**src/rtl/if_id_skid_stage.sv**
```systemverilog
// if_id_skid_stage: elastic IF/ID stage with a 2-entry skid buffer, flush masking and a saturating flush counter.
// in_ready is a register, so decode stalls never reach fetch combinationally.
module if_id_skid_stage #(
   parameter int                   WORD_SIZE = 16,
   parameter int                   PC_WIDTH  = 16,
   parameter logic [WORD_SIZE-1:0] NOP_VALUE = '0,
   parameter int                   CNT_WIDTH = 8
) (
   input  logic                 Clk,
   input  logic                 Reset_N,
   input  logic                 in_valid,
   output logic                 in_ready,
   input  logic [PC_WIDTH-1:0]  in_pc,
   input  logic [WORD_SIZE-1:0] in_instr,
   input  logic                 Flush,
   output logic                 out_valid,
   input  logic                 out_ready,
   output logic [PC_WIDTH-1:0]  out_pc,
   output logic [WORD_SIZE-1:0] out_instr,
   output logic [1:0]           occupancy,
   output logic [CNT_WIDTH-1:0] flush_cnt
);
   typedef enum logic [1:0] {EMPTY = 2'd0, ONE = 2'd1, FULL = 2'd2} state_t;
   state_t               state;
   logic                 valid_q;
   logic                 ready_q;
   logic [PC_WIDTH-1:0]  main_pc;
   logic [PC_WIDTH-1:0]  skid_pc;
   logic [WORD_SIZE-1:0] main_instr;
   logic [WORD_SIZE-1:0] skid_instr;
   logic [CNT_WIDTH-1:0] cnt;
   logic                 in_fire;
   logic                 out_fire;
   assign in_ready  = ready_q;
   assign in_fire   = in_valid & ready_q;
   assign out_valid = valid_q & ~Flush;
   assign out_fire  = out_valid & out_ready;
   assign out_pc    = main_pc;
   assign out_instr = out_valid ? main_instr : NOP_VALUE;
   assign occupancy = state;
   assign flush_cnt = cnt;
   always_ff @(posedge Clk) begin
      if (!Reset_N) begin
         state      <= EMPTY;
         valid_q    <= 1'b0;
         ready_q    <= 1'b1;
         main_pc    <= '0;
         main_instr <= NOP_VALUE;
         skid_pc    <= '0;
         skid_instr <= '0;
         cnt        <= '0;
      end else if (Flush) begin
         state      <= EMPTY;
         valid_q    <= 1'b0;
         ready_q    <= 1'b1;
         skid_pc    <= '0;
         skid_instr <= '0;
         // only flushes that actually threw work away are counted
         if ((state != EMPTY || in_fire) && !(&cnt))
            cnt <= cnt + 1'b1;
      end else begin
         case (state)
            EMPTY:
               if (in_fire) begin
                  state      <= ONE;
                  valid_q    <= 1'b1;
                  main_pc    <= in_pc;
                  main_instr <= in_instr;
               end
            ONE:
               if (in_fire && out_fire) begin
                  main_pc    <= in_pc;
                  main_instr <= in_instr;
               end else if (out_fire) begin
                  state   <= EMPTY;
                  valid_q <= 1'b0;
               end else if (in_fire) begin
                  state      <= FULL;
                  skid_pc    <= in_pc;
                  skid_instr <= in_instr;
                  ready_q    <= 1'b0;
               end
            FULL:
               if (out_fire) begin
                  state      <= ONE;
                  main_pc    <= skid_pc;
                  main_instr <= skid_instr;
                  ready_q    <= 1'b1;
               end
            default: begin
               state   <= EMPTY;
               valid_q <= 1'b0;
               ready_q <= 1'b1;
            end
         endcase
      end
   end
endmodule

```
**config.mk**
```make
export PLATFORM = asap7
export DESIGN_NAME = if_id_skid_stage
export DESIGN_NICKNAME = d
export VERILOG_FILES = /design/src/rtl/if_id_skid_stage.sv
export SDC_FILE = /design/constraint.sdc
export NUM_CORES = 1
export LEC_CHECK = 0
export CORE_MARGIN = 2.5
export CORE_UTILIZATION = 42
export CORNER = TC
export CTS_BUF_LIST = BUFx2_ASAP7_75t_R BUFx4_ASAP7_75t_R BUFx8_ASAP7_75t_R
export CTS_CLUSTER_DIAMETER = 15
export DETAILED_ROUTE_END_ITERATION = 10
export DONT_BUFFER_PORTS = 1
export GPL_ROUTABILITY_DRIVEN = 1
export MAX_ROUTING_LAYER = M5
export PLACE_DENSITY = 0.58
export SYNTH_ARGS = -nofsm -noshare
export SYNTH_HDL_FRONTEND = slang
export SYNTH_SLANG_ARGS = --single-unit
```
**constraint.sdc**
```tcl
# times in ps, capacitances in fF
create_clock -name Clk -period 463 [get_ports Clk]
set_input_delay 92.6 -clock Clk [delete_from_list [all_inputs] [get_ports Clk]]
set_output_delay 92.6 -clock Clk [all_outputs]
set_load 0.5 [all_outputs]
```
==> run metrics, run 1 <==
run status=complete, no violations; vias in the first global route=between 3000 and 4000; Synth area leader=DFFHQNx1; largest net degree at the start of global routing=42; first-pass GRT wire length=between 1500 and 2000 µm; grt ovf=0; CTS resizes=0; Final Wtd Congestion=around 0.53; unrepaired setup endpoints after global routing=false; Mapped Nets=435; 1st-iter DRT viols=between 80 and 90; IO Pins=81; Slowest Stage Delay on Critical Path=roughly 67 ps; DP HPWL=about 750 µm; final number of max-transition violations=0; Num CTS Buffers=9; clock sink count=76; CP bufs+invs=2; H-tree Lvls=3; cell family with most CP delay=simple AND/OR/NAND/NOR gates; maximum vdd ir drop=approximately 3.6 mV; Fin. Hold Viols=0; crit-path max FO=34; PnR Total Power=about 0.00037 W; Setup Fix Bufs, Post-CTS=0; crit path max-delay cell type=AND4x1; CTS Hold Bufs=0; Post-synth top flop=DFFHQNx1; Core Area=approximately 120 µm²; Syn Area/Cell=between 0.1 and 0.15 µm²; critical path class=reg -> reg; Avg WL per Cell=2.36 µm; die area=around 260 µm²; DRT Wirelength=approximately 1100 µm; Seq/Total Area, Yosys=0.422; hold crit path type=in -> reg; post-route ant nets=0; crit path capture type=flip-flop; startpoint type of the worst setup path=flip-flop; WP depth=7; CTS Buffer Depth=2; drt via density=around 7.1; die extent in x=16.2 µm; Mapped Cells=roughly 400; Data arrival, critical path=around 400 ps; synthesized area=52.5 µm²; Antenna Cells=0; post-route clock period utilization=0.739; Power Density=~7000 nW/µm²; CP Data Required Time=just over 500 ps; static leakage power=between 40 and 50 nW; minimum clock period=around 340 ps; DRT Pass-1 Iters=4; synth warn=1; Max-slew headroom=0.564; WHS Path Cells=1; Async S/R FF share, synth=0; top-count cell post-synth=DFFHQNx1; post-synth cell types=24; top-area cell type share of the netlist area=0.422; area post-placement=around 53 µm²; share of cells above drive strength 1=0.360; GRT Util Overall=0.0669; Worst-Margin Slew=140 ps; fmax=2920 MHz; count of buffers from port buffering=0; synth cell count leaders=76 x DFFHQNx1, 67 x OA211x2, 66 x NAND2x1; Worst-path clk slew=approximately 24 ps; layout filler cell count=between 600 and 700; Nets=approximately 420; chip height=16.2 µm; Cell Rows=40; Clk Latency, worst-skew pair=approximately 63 ps; CTS tree=built; CTS Root Cell=BUFx4; # DRC=0; Seq cells post-synth=between 70 and 80; final setup TNS=0 ps; # setup viols final=0; starting density of the core=0.437; Reg2Reg Depth=7; skew final=around 4.3 ps; layout overhead on the synthesized area=3.22%; # Max-Cap Violations=0; design area=between 50 and 60 µm²; critical-path cell list=OR2x2 -> INVx8 -> AO211x2 -> AND4x1 -> BUFx6f -> OA211x2 -> OA21x2; Synth area leaders=DFFHQNx1 42%, OA211x2 15%, NAND2x1 11%; Via Count=3315
state kept, by name, indices dropped and copies added, names as in the netlist:
name / count
flush_cnt: 8
out_pc: 16
skid_instr: 16
valid_q: 1
occupancy: 2
skid_pc: 16
main_instr: 16
in_ready: 1
metrics by stage:
stage	hold WS [ps]	setup WS, ps	instances	utilization
2_1_floorplan	67.1	146	398	-
3_3_place_gp	70.9	98.7	453	0.437
3_5_place_dp	71.0	94.6	453	0.437
4_1_cts	28.9	126	469	0.451
5_1_grt	25.1	115	469	0.451
6_report	28.5	121	469	0.451
per-layer routing:
layer | routed length [µm] | GRT usage | up-vias
M7 | 0 | - | -
M6 | 0 | - | 0
M2 | 422 | 0.102 | 1793
M3 | 457 | 0.0862 | 156
M4 | 152 | 0.0409 | 55
M1 | - | - | 1311
M5 | 74 | 0.0270 | 0
where the power goes:
part	internal (W)	switching [W]
combinational	0.0000169	0.0000176
clock	0.0000633	0.0000656
sequential	0.000203	0.00000569
cells in the final DEF (no fill, tap or decap):
cell type,n
NAND2x1,66
OA211x2,67
NOR2x1,53
OR2x2,3
BUFx6f,2
BUFx2,3
XNOR2x2,3
AND2x2,7
AO32x1,1
OR3x1,5
DFFHQNx1,76
AO21x1,4
OR4x1,3
INVx1,28
OA21x2,34
INVx8,1
BUFx8,3
AND3x1,4
BUFx4,9
AND4x1,1
OAI21x1,5
BUFx3,4
INVx2,3
AOI21x1,2
OR5x1,1
AO211x2,1
cells by family after synthesis:
logic type / count (synthesis) / synth area share
buf+inv: 62 / 0.0855
compound gates: 114 / 0.244
simple gates: 143 / 0.240
xor+xnor: 3 / 0.00916
flops: 76 / 0.422
cell type report:
cell class | instances | area (µm²) | area share
inverter | 31 | 1.49 | 0.0274
tap | 80 | 2.33 | 0.0430
sequential | 76 | 22.2 | 0.409
clock buffer | 15 | 1.66 | 0.0307
multi-input combinational | 260 | 25.9 | 0.477
timing repair buffer | 6 | 0.642 | 0.0118
clock inverter | 1 | 0.0583 | 0.00108
final timing paths:
kind	start	to	slack [ps]
setup / recovery	valid_q	out_pc[9]	121
hold / removal	Reset_N	flush_cnt[7]	29
setup reg to reg	valid_q	out_pc[9]	121
hold reg to reg	valid_q	valid_q	72
Power figures use the tool's default switching activity.
==> run 2, diff against run 1 <==
Settings changed: PLACE_DENSITY 0.58 to 0.6.
Clock period 463 ps to 300 ps, I/O delays scaled along.
==> run 2 against run 1 <==
Effect of this change:
- the run now ends with setup timing unresolved
- critical path depth did not move
- clock power increased by 53%
- hold slack worse by 19 ps
- sequential power rose by 54%
- clock skew decreased by 0.12 ps
- final cell count is 2.8% higher
- core utilization grew 1.7 points
- maximum frequency increased by 12%
- register-to-register slack worse by 130 ps
- global-route usage about the same
- non-clock buffer count up 13
- die area stayed put
- critical path type unchanged
==> run metrics, run 2 (same netlist as run 1, synthesis figures left out) <==
area post-placement=53.5 µm² (+1.9%); setup slack after layout=-5.79 ps (-127 ps); IO Pins=81 (unchanged); Data arrival, critical path=356 ps (-38 ps); die extent in x=16.2 µm (unchanged); CP Data Required Time=350 ps (-164 ps); run status=finished with violations; skew final=4.16 ps (-0.116 ps); Num CTS Buffers=9 (unchanged); CTS Root Cell=BUFx4; DRT Wirelength=1130 µm (+2.3%); static leakage power=53.2 nW (+7.7%); Antenna Cells=0 (unchanged); Avg WL per Cell=2.35 µm (-0.50%); Clk Latency, worst-skew pair=63 ps (about the same); drt via density=6.99 (-1.1%); grt ovf=0 (unchanged); largest net degree at the start of global routing=66 (+57%); vias in the first global route=3144 (+0.42%); Fin. Hold Viols=0 (unchanged); die area=262 µm² (unchanged); fmax=3270 MHz (+12%); commonest non-fill, non-tap cells in the layout=76 x DFFHQNx1, 67 x OA211x2, 65 x NAND2x1; maximum vdd ir drop=5.58 mV (+57%); clock sink count=76 (unchanged); minimum clock period=306 ps (-36.3 ps); layout filler cell count=596 (-7.3%); final number of max-transition violations=0 (unchanged); starting density of the core=0.437 (unchanged); startpoint type of the worst setup path=flip-flop; Power Density=10300 nW/µm² (+51%); post-route clock period utilization=1.02 (+0.280); Via Count=3369 (+1.6%); failing checks=setup timing; layout overhead on the synthesized area=6.99%; Cell Rows=40 (unchanged); Worst-Margin Slew=129 ps (-10.9 ps); chip height=16.2 µm (unchanged); DP HPWL=734 µm (-2.1%); unrepaired setup endpoints after global routing=false; share of cells above drive strength 1=0.386 (+0.0257); commonest non-fill, non-tap cell in the layout=DFFHQNx1; setup slack, reg-to-reg=-6 ps (-127 ps); CTS Buffer Depth=2 (unchanged); Final Wtd Congestion=0.528 (+0.32%); # DRC=0 (unchanged); count of buffers from port buffering=0 (unchanged); H-tree Lvls=3 (unchanged); 1st-iter DRT viols=70 (-20%); Reg2Reg Depth=7 (unchanged); worst reg2reg path endpoint=skid_instr[9]; crit-path max FO=65 (+91%); Core Area=120 µm² (unchanged); hold crit path type=in -> reg; Cell Count, Final, Fillers Out=482 (+2.8%); first-pass GRT wire length=1690 µm (-0.18%); # setup viols final=15 (+15); Nets=434 (+3.1%); critical path class=reg -> reg; CP startpoint=valid_q; Max-slew headroom=0.598 (+0.0340); design area=56.2 µm² (+3.7%); post-route ant nets=0 (unchanged); Worst-path clk slew=23 ps (about the same); CTS tree=built; worst r2r src=valid_q; # Max-Cap Violations=0 (unchanged); Setup crit end=skid_instr[9]; GRT Util Overall=0.0667 (-0.000227); Setup Fix Bufs, Post-CTS=0 (unchanged); placed cells=460 (+1.5%); DRT Pass-1 Iters=4 (unchanged); crit path capture type=flip-flop
run 2: cell types whose count changed in the layout (fill, tap and decap cells not counted):
cell / delta
AND4x1: -1
NAND2x2: +1
BUFx6f: -1
NAND2x1: -1
BUFx10: +1
BUFx16f: +1
BUFx4f: +1
BUFx24: +1
AND4x2: +1
BUFx2: +5
BUFx12f: +1
BUFx3: +4
run 2: layout make-up:
type	count	area, µm²	area share
clock inverters	1	0.0583	0.00104
well taps	80	2.33	0.0415
inverters	31	1.49	0.0265
flip-flops and latches	76	22.2	0.394
multi-input cells	260	26.0	0.462
clock buffers	15	1.66	0.0296
repair buffers	19	2.55	0.0454
run 2: what timing repair did:
item	CTS	global route
resized for setup	0	6
hold buffers	5	0
setup endpoints to repair	0	49
hold endpoints to repair	18	0
run 2: report_power, final:
part	total, W	internal, W	switching [W]	leakage [nW]
combinational	0.0000636	0.0000324	0.0000312	34.3
sequential	0.000321	0.000313	0.00000849	16.8
clock	0.000197	0.0000976	0.0000992	2.05
total	0.000582	0.000443	0.000139	53.2
run 2: how the worst min path moves through the flow:
stage                  start  slack [ps]      endpoint  cells after the start
floorplan            valid_q          67       valid_q                      2
global placement     Reset_N          67  flush_cnt[5]                      1
detailed placement   Reset_N          67  flush_cnt[5]                      1
CTS                 in_valid           7      in_ready                      2
global route        in_pc[2]           3    skid_pc[2]                      1
finish              in_valid           9      in_ready                      2
run 2: per-stage QoR:
step                      TNS (ps)  total power [W]  worst slack (ps)  hold slack, ps   util
final                        -62.3         0.000582             -5.79            9.49  0.468
after detailed placement         0         0.000391              14.0            66.9  0.446
after global placement           0         0.000391              14.6            66.7  0.446
after CTS                        0         0.000583              5.63            6.62  0.463
after global routing             0         0.000601            0.0156            3.22  0.468
after floorplan                  0         0.000390              15.6            67.1      -
run 2: per-layer routing:
layer,vias up,wire [µm],share of wire,global-route usage
M7,-,0,0,-
M6,0,0,0,-
M5,0,81,0.072,0.0295
M4,53,143,0.13,0.0348
M3,177,456,0.40,0.0835
M2,1802,450,0.40,0.108
M1,1337,-,-,-
run 2: critical path, stage by stage (launching register included):
cell and delay, ps:
DFFHQNx1 60, OR2x2 35, INVx8 9, AND2x2 27, OR3x1 34, BUFx10 33, NAND2x1 27, OA211x2 30
==> run 3, diff against run 2 <==
Settings changed: RECOVER_POWER from default to 25.
==> run 3 against run 2 <==
Effect of this change:
- the flow still finishes with violations (setup timing)
- sequential share of layout area barely moved
- count of clock-buffer cells in the layout unchanged
- largest power group unchanged
- first-iteration DRC count did not move
- largest cell class unchanged
- total power is essentially flat
- non-clock buffer count stayed put
- hold slack about the same
- clock power about the same
- die area stayed put
- maximum frequency is the same
- clock skew did not move
==> run metrics, run 3 (same netlist as run 1, synthesis figures left out) <==
failing checks=setup timing; # DRC=0 (unchanged); # setup viols final=15 (unchanged); static leakage power=53.1 nW (about the same); setup slack, reg-to-reg=-6 ps (about the same); PnR Total Power=0.000582 W (about the same); skew final=4.16 ps (unchanged); critical path class=reg -> reg; first-pass GRT wire length=1690 µm (unchanged); Cell Rows=40 (unchanged); CP Data Required Time=350 ps (about the same); grt ovf=0 (unchanged); Final Wtd Congestion=0.528 (unchanged); fmax=3270 MHz (unchanged); Comb power frac=0.109 (about the same); worst r2r src=valid_q; Net Sw Frac=0.239 (about the same); hold crit path type=in -> reg; Avg WL per Cell=2.35 µm (unchanged); NetSw=0.000139 W (about the same); crit path capture type=flip-flop; IO Pins=81 (unchanged); post-route clock period utilization=1.02 (unchanged); cell family with most CP delay=simple AND/OR/NAND/NOR gates; count of buffers from port buffering=0 (unchanged); WHS Endpoint=in_ready; Fin. Hold Viols=0 (unchanged); DP HPWL=734 µm (unchanged); die area=262 µm² (unchanged); Nets=434 (unchanged); multi-input logic area=26.0 µm² (unchanged); startpoint type of the worst setup path=flip-flop; crit-path max FO=65 (unchanged); Worst-Margin Slew=129 ps (unchanged); routed length on M3=456 µm (unchanged); Seq pwr share=0.552 (about the same); critical-path cell list=OR2x2 -> INVx8 -> AND2x2 -> OR3x1 -> BUFx10 -> NAND2x1 -> OA211x2; drt via density=6.99 (unchanged); Num CTS Buffers=9 (unchanged); internal power=0.000443 W (about the same); clock sink count=76 (unchanged); H-tree Lvls=3 (unchanged); Slowest Stage Delay on Critical Path=60 ps (about the same); DRT Wirelength=1130 µm (unchanged); final number of max-transition violations=0 (unchanged); unrepaired setup endpoints after global routing=false; hold path start=in_valid; Core Area=120 µm² (unchanged); Clk Latency, worst-skew pair=63 ps (about the same); commonest non-fill, non-tap cells in the layout=76 x DFFHQNx1, 67 x OA211x2, 65 x NAND2x1; starting density of the core=0.437 (unchanged); DRT Pass-1 Iters=4 (unchanged); Antenna Cells=0 (unchanged); post-route ant nets=0 (unchanged); share of cells above drive strength 1=0.383 (-0.00249); wl on M2=450 µm (unchanged); CTS Buffer Depth=2 (unchanged); layout filler cell count=597 (+0.17%); minimum clock period=306 ps (unchanged); maximum vdd ir drop=5.58 mV (about the same); crit path max-delay cell type=DFFHQNx1; register area=22.2 µm² (unchanged); worst reg2reg path endpoint=skid_instr[9]; vias in the first global route=3144 (unchanged); clock share of power=0.338 (about the same); CP bufs+invs=2 (unchanged); chip height=16.2 µm (unchanged); commonest non-fill, non-tap cell in the layout=DFFHQNx1; Via Count=3369 (unchanged); Worst-path clk slew=23 ps (about the same); CTS tree=built; layout overhead on the synthesized area=6.97% (about the same); M4 Routed Length=143 µm (unchanged); pre-CTS WS=14.0 ps (unchanged); # Max-Cap Violations=0 (unchanged); Data arrival, critical path=356 ps (about the same); Reg2Reg Depth=7 (unchanged); die extent in x=16.2 µm (unchanged); CTS Root Cell=BUFx4; Power Density=10400 nW/µm² (about the same); GRT Util Overall=0.0667 (unchanged); largest net degree at the start of global routing=66 (unchanged); Max-slew headroom=0.598 (unchanged); 1st-iter DRT viols=70 (unchanged); run status=finished with violations; setup slack after layout=-5.79 ps (unchanged); WHS Path Cells=2 (unchanged)
[run 3: worst max-delay path by stage]
stage | cells past startpoint | slack (ps) | endpoint | from
2_1_floorplan | 9 | 16 | out_pc[0] | Flush
3_3_place_gp | 7 | 15 | main_instr[10] | Flush
3_5_place_dp | 7 | 14 | main_instr[10] | Flush
4_1_cts | 3 | 6 | out_instr[11] | valid_q
5_1_grt | 7 | 0.02 | out_pc[7] | valid_q
6_report | 7 | -6 | skid_instr[9] | valid_q
[run 3: cell type report]
type	instances	area share
Clock buffer	15	0.0296
Clock inverter	1	0.00104
Inverter	31	0.0262
Multi-Input combinational cell	260	0.462
Sequential cell	76	0.394
Tap cell	80	0.0415
Timing Repair Buffer	19	0.0454
[run 3: stage by stage]
stage / TNS, ps / instances / cell area [µm²] / util / hold slack, ps
5_1_grt: 0 / 482 / 56.2 / 0.468 / 3.22
3_5_place_dp: 0 / 460 / 53.5 / 0.446 / 66.9
2_1_floorplan: 0 / 398 / 52.5 / - / 67.1
6_report: -62.3 / 482 / 56.2 / 0.468 / 9.49
4_1_cts: 0 / 481 / 55.6 / 0.463 / 6.62
3_3_place_gp: 0 / 460 / 53.5 / 0.446 / 66.7
[run 3: power by group through the flow]
stage                     Clock [W]  Sequential, W  Combinational (W)
after CTS                  0.000201       0.000321          0.0000611
after detailed placement          0       0.000334          0.0000570
final                      0.000197       0.000321          0.0000636
after global routing       0.000212       0.000322          0.0000676
after global placement            0       0.000334          0.0000567
after floorplan                   0       0.000333          0.0000569
[run 3: metal layers]
metal	share of wire	track usage
M2	0.40	0.108
M3	0.40	0.0835
M4	0.13	0.0348
M5	0.072	0.0295
M6	0	-
M7	0	-
[run 3: repair_timing]
| action | CTS | global route |
|---|---|---|
| gates resized for setup | 0 | 6 |
| hold buffers | 5 | 0 |
| endpoints found under the setup margin | 0 | 49 |
| setup buffers | 0 | 0 |
| hold endpoints to repair | 18 | 0 |
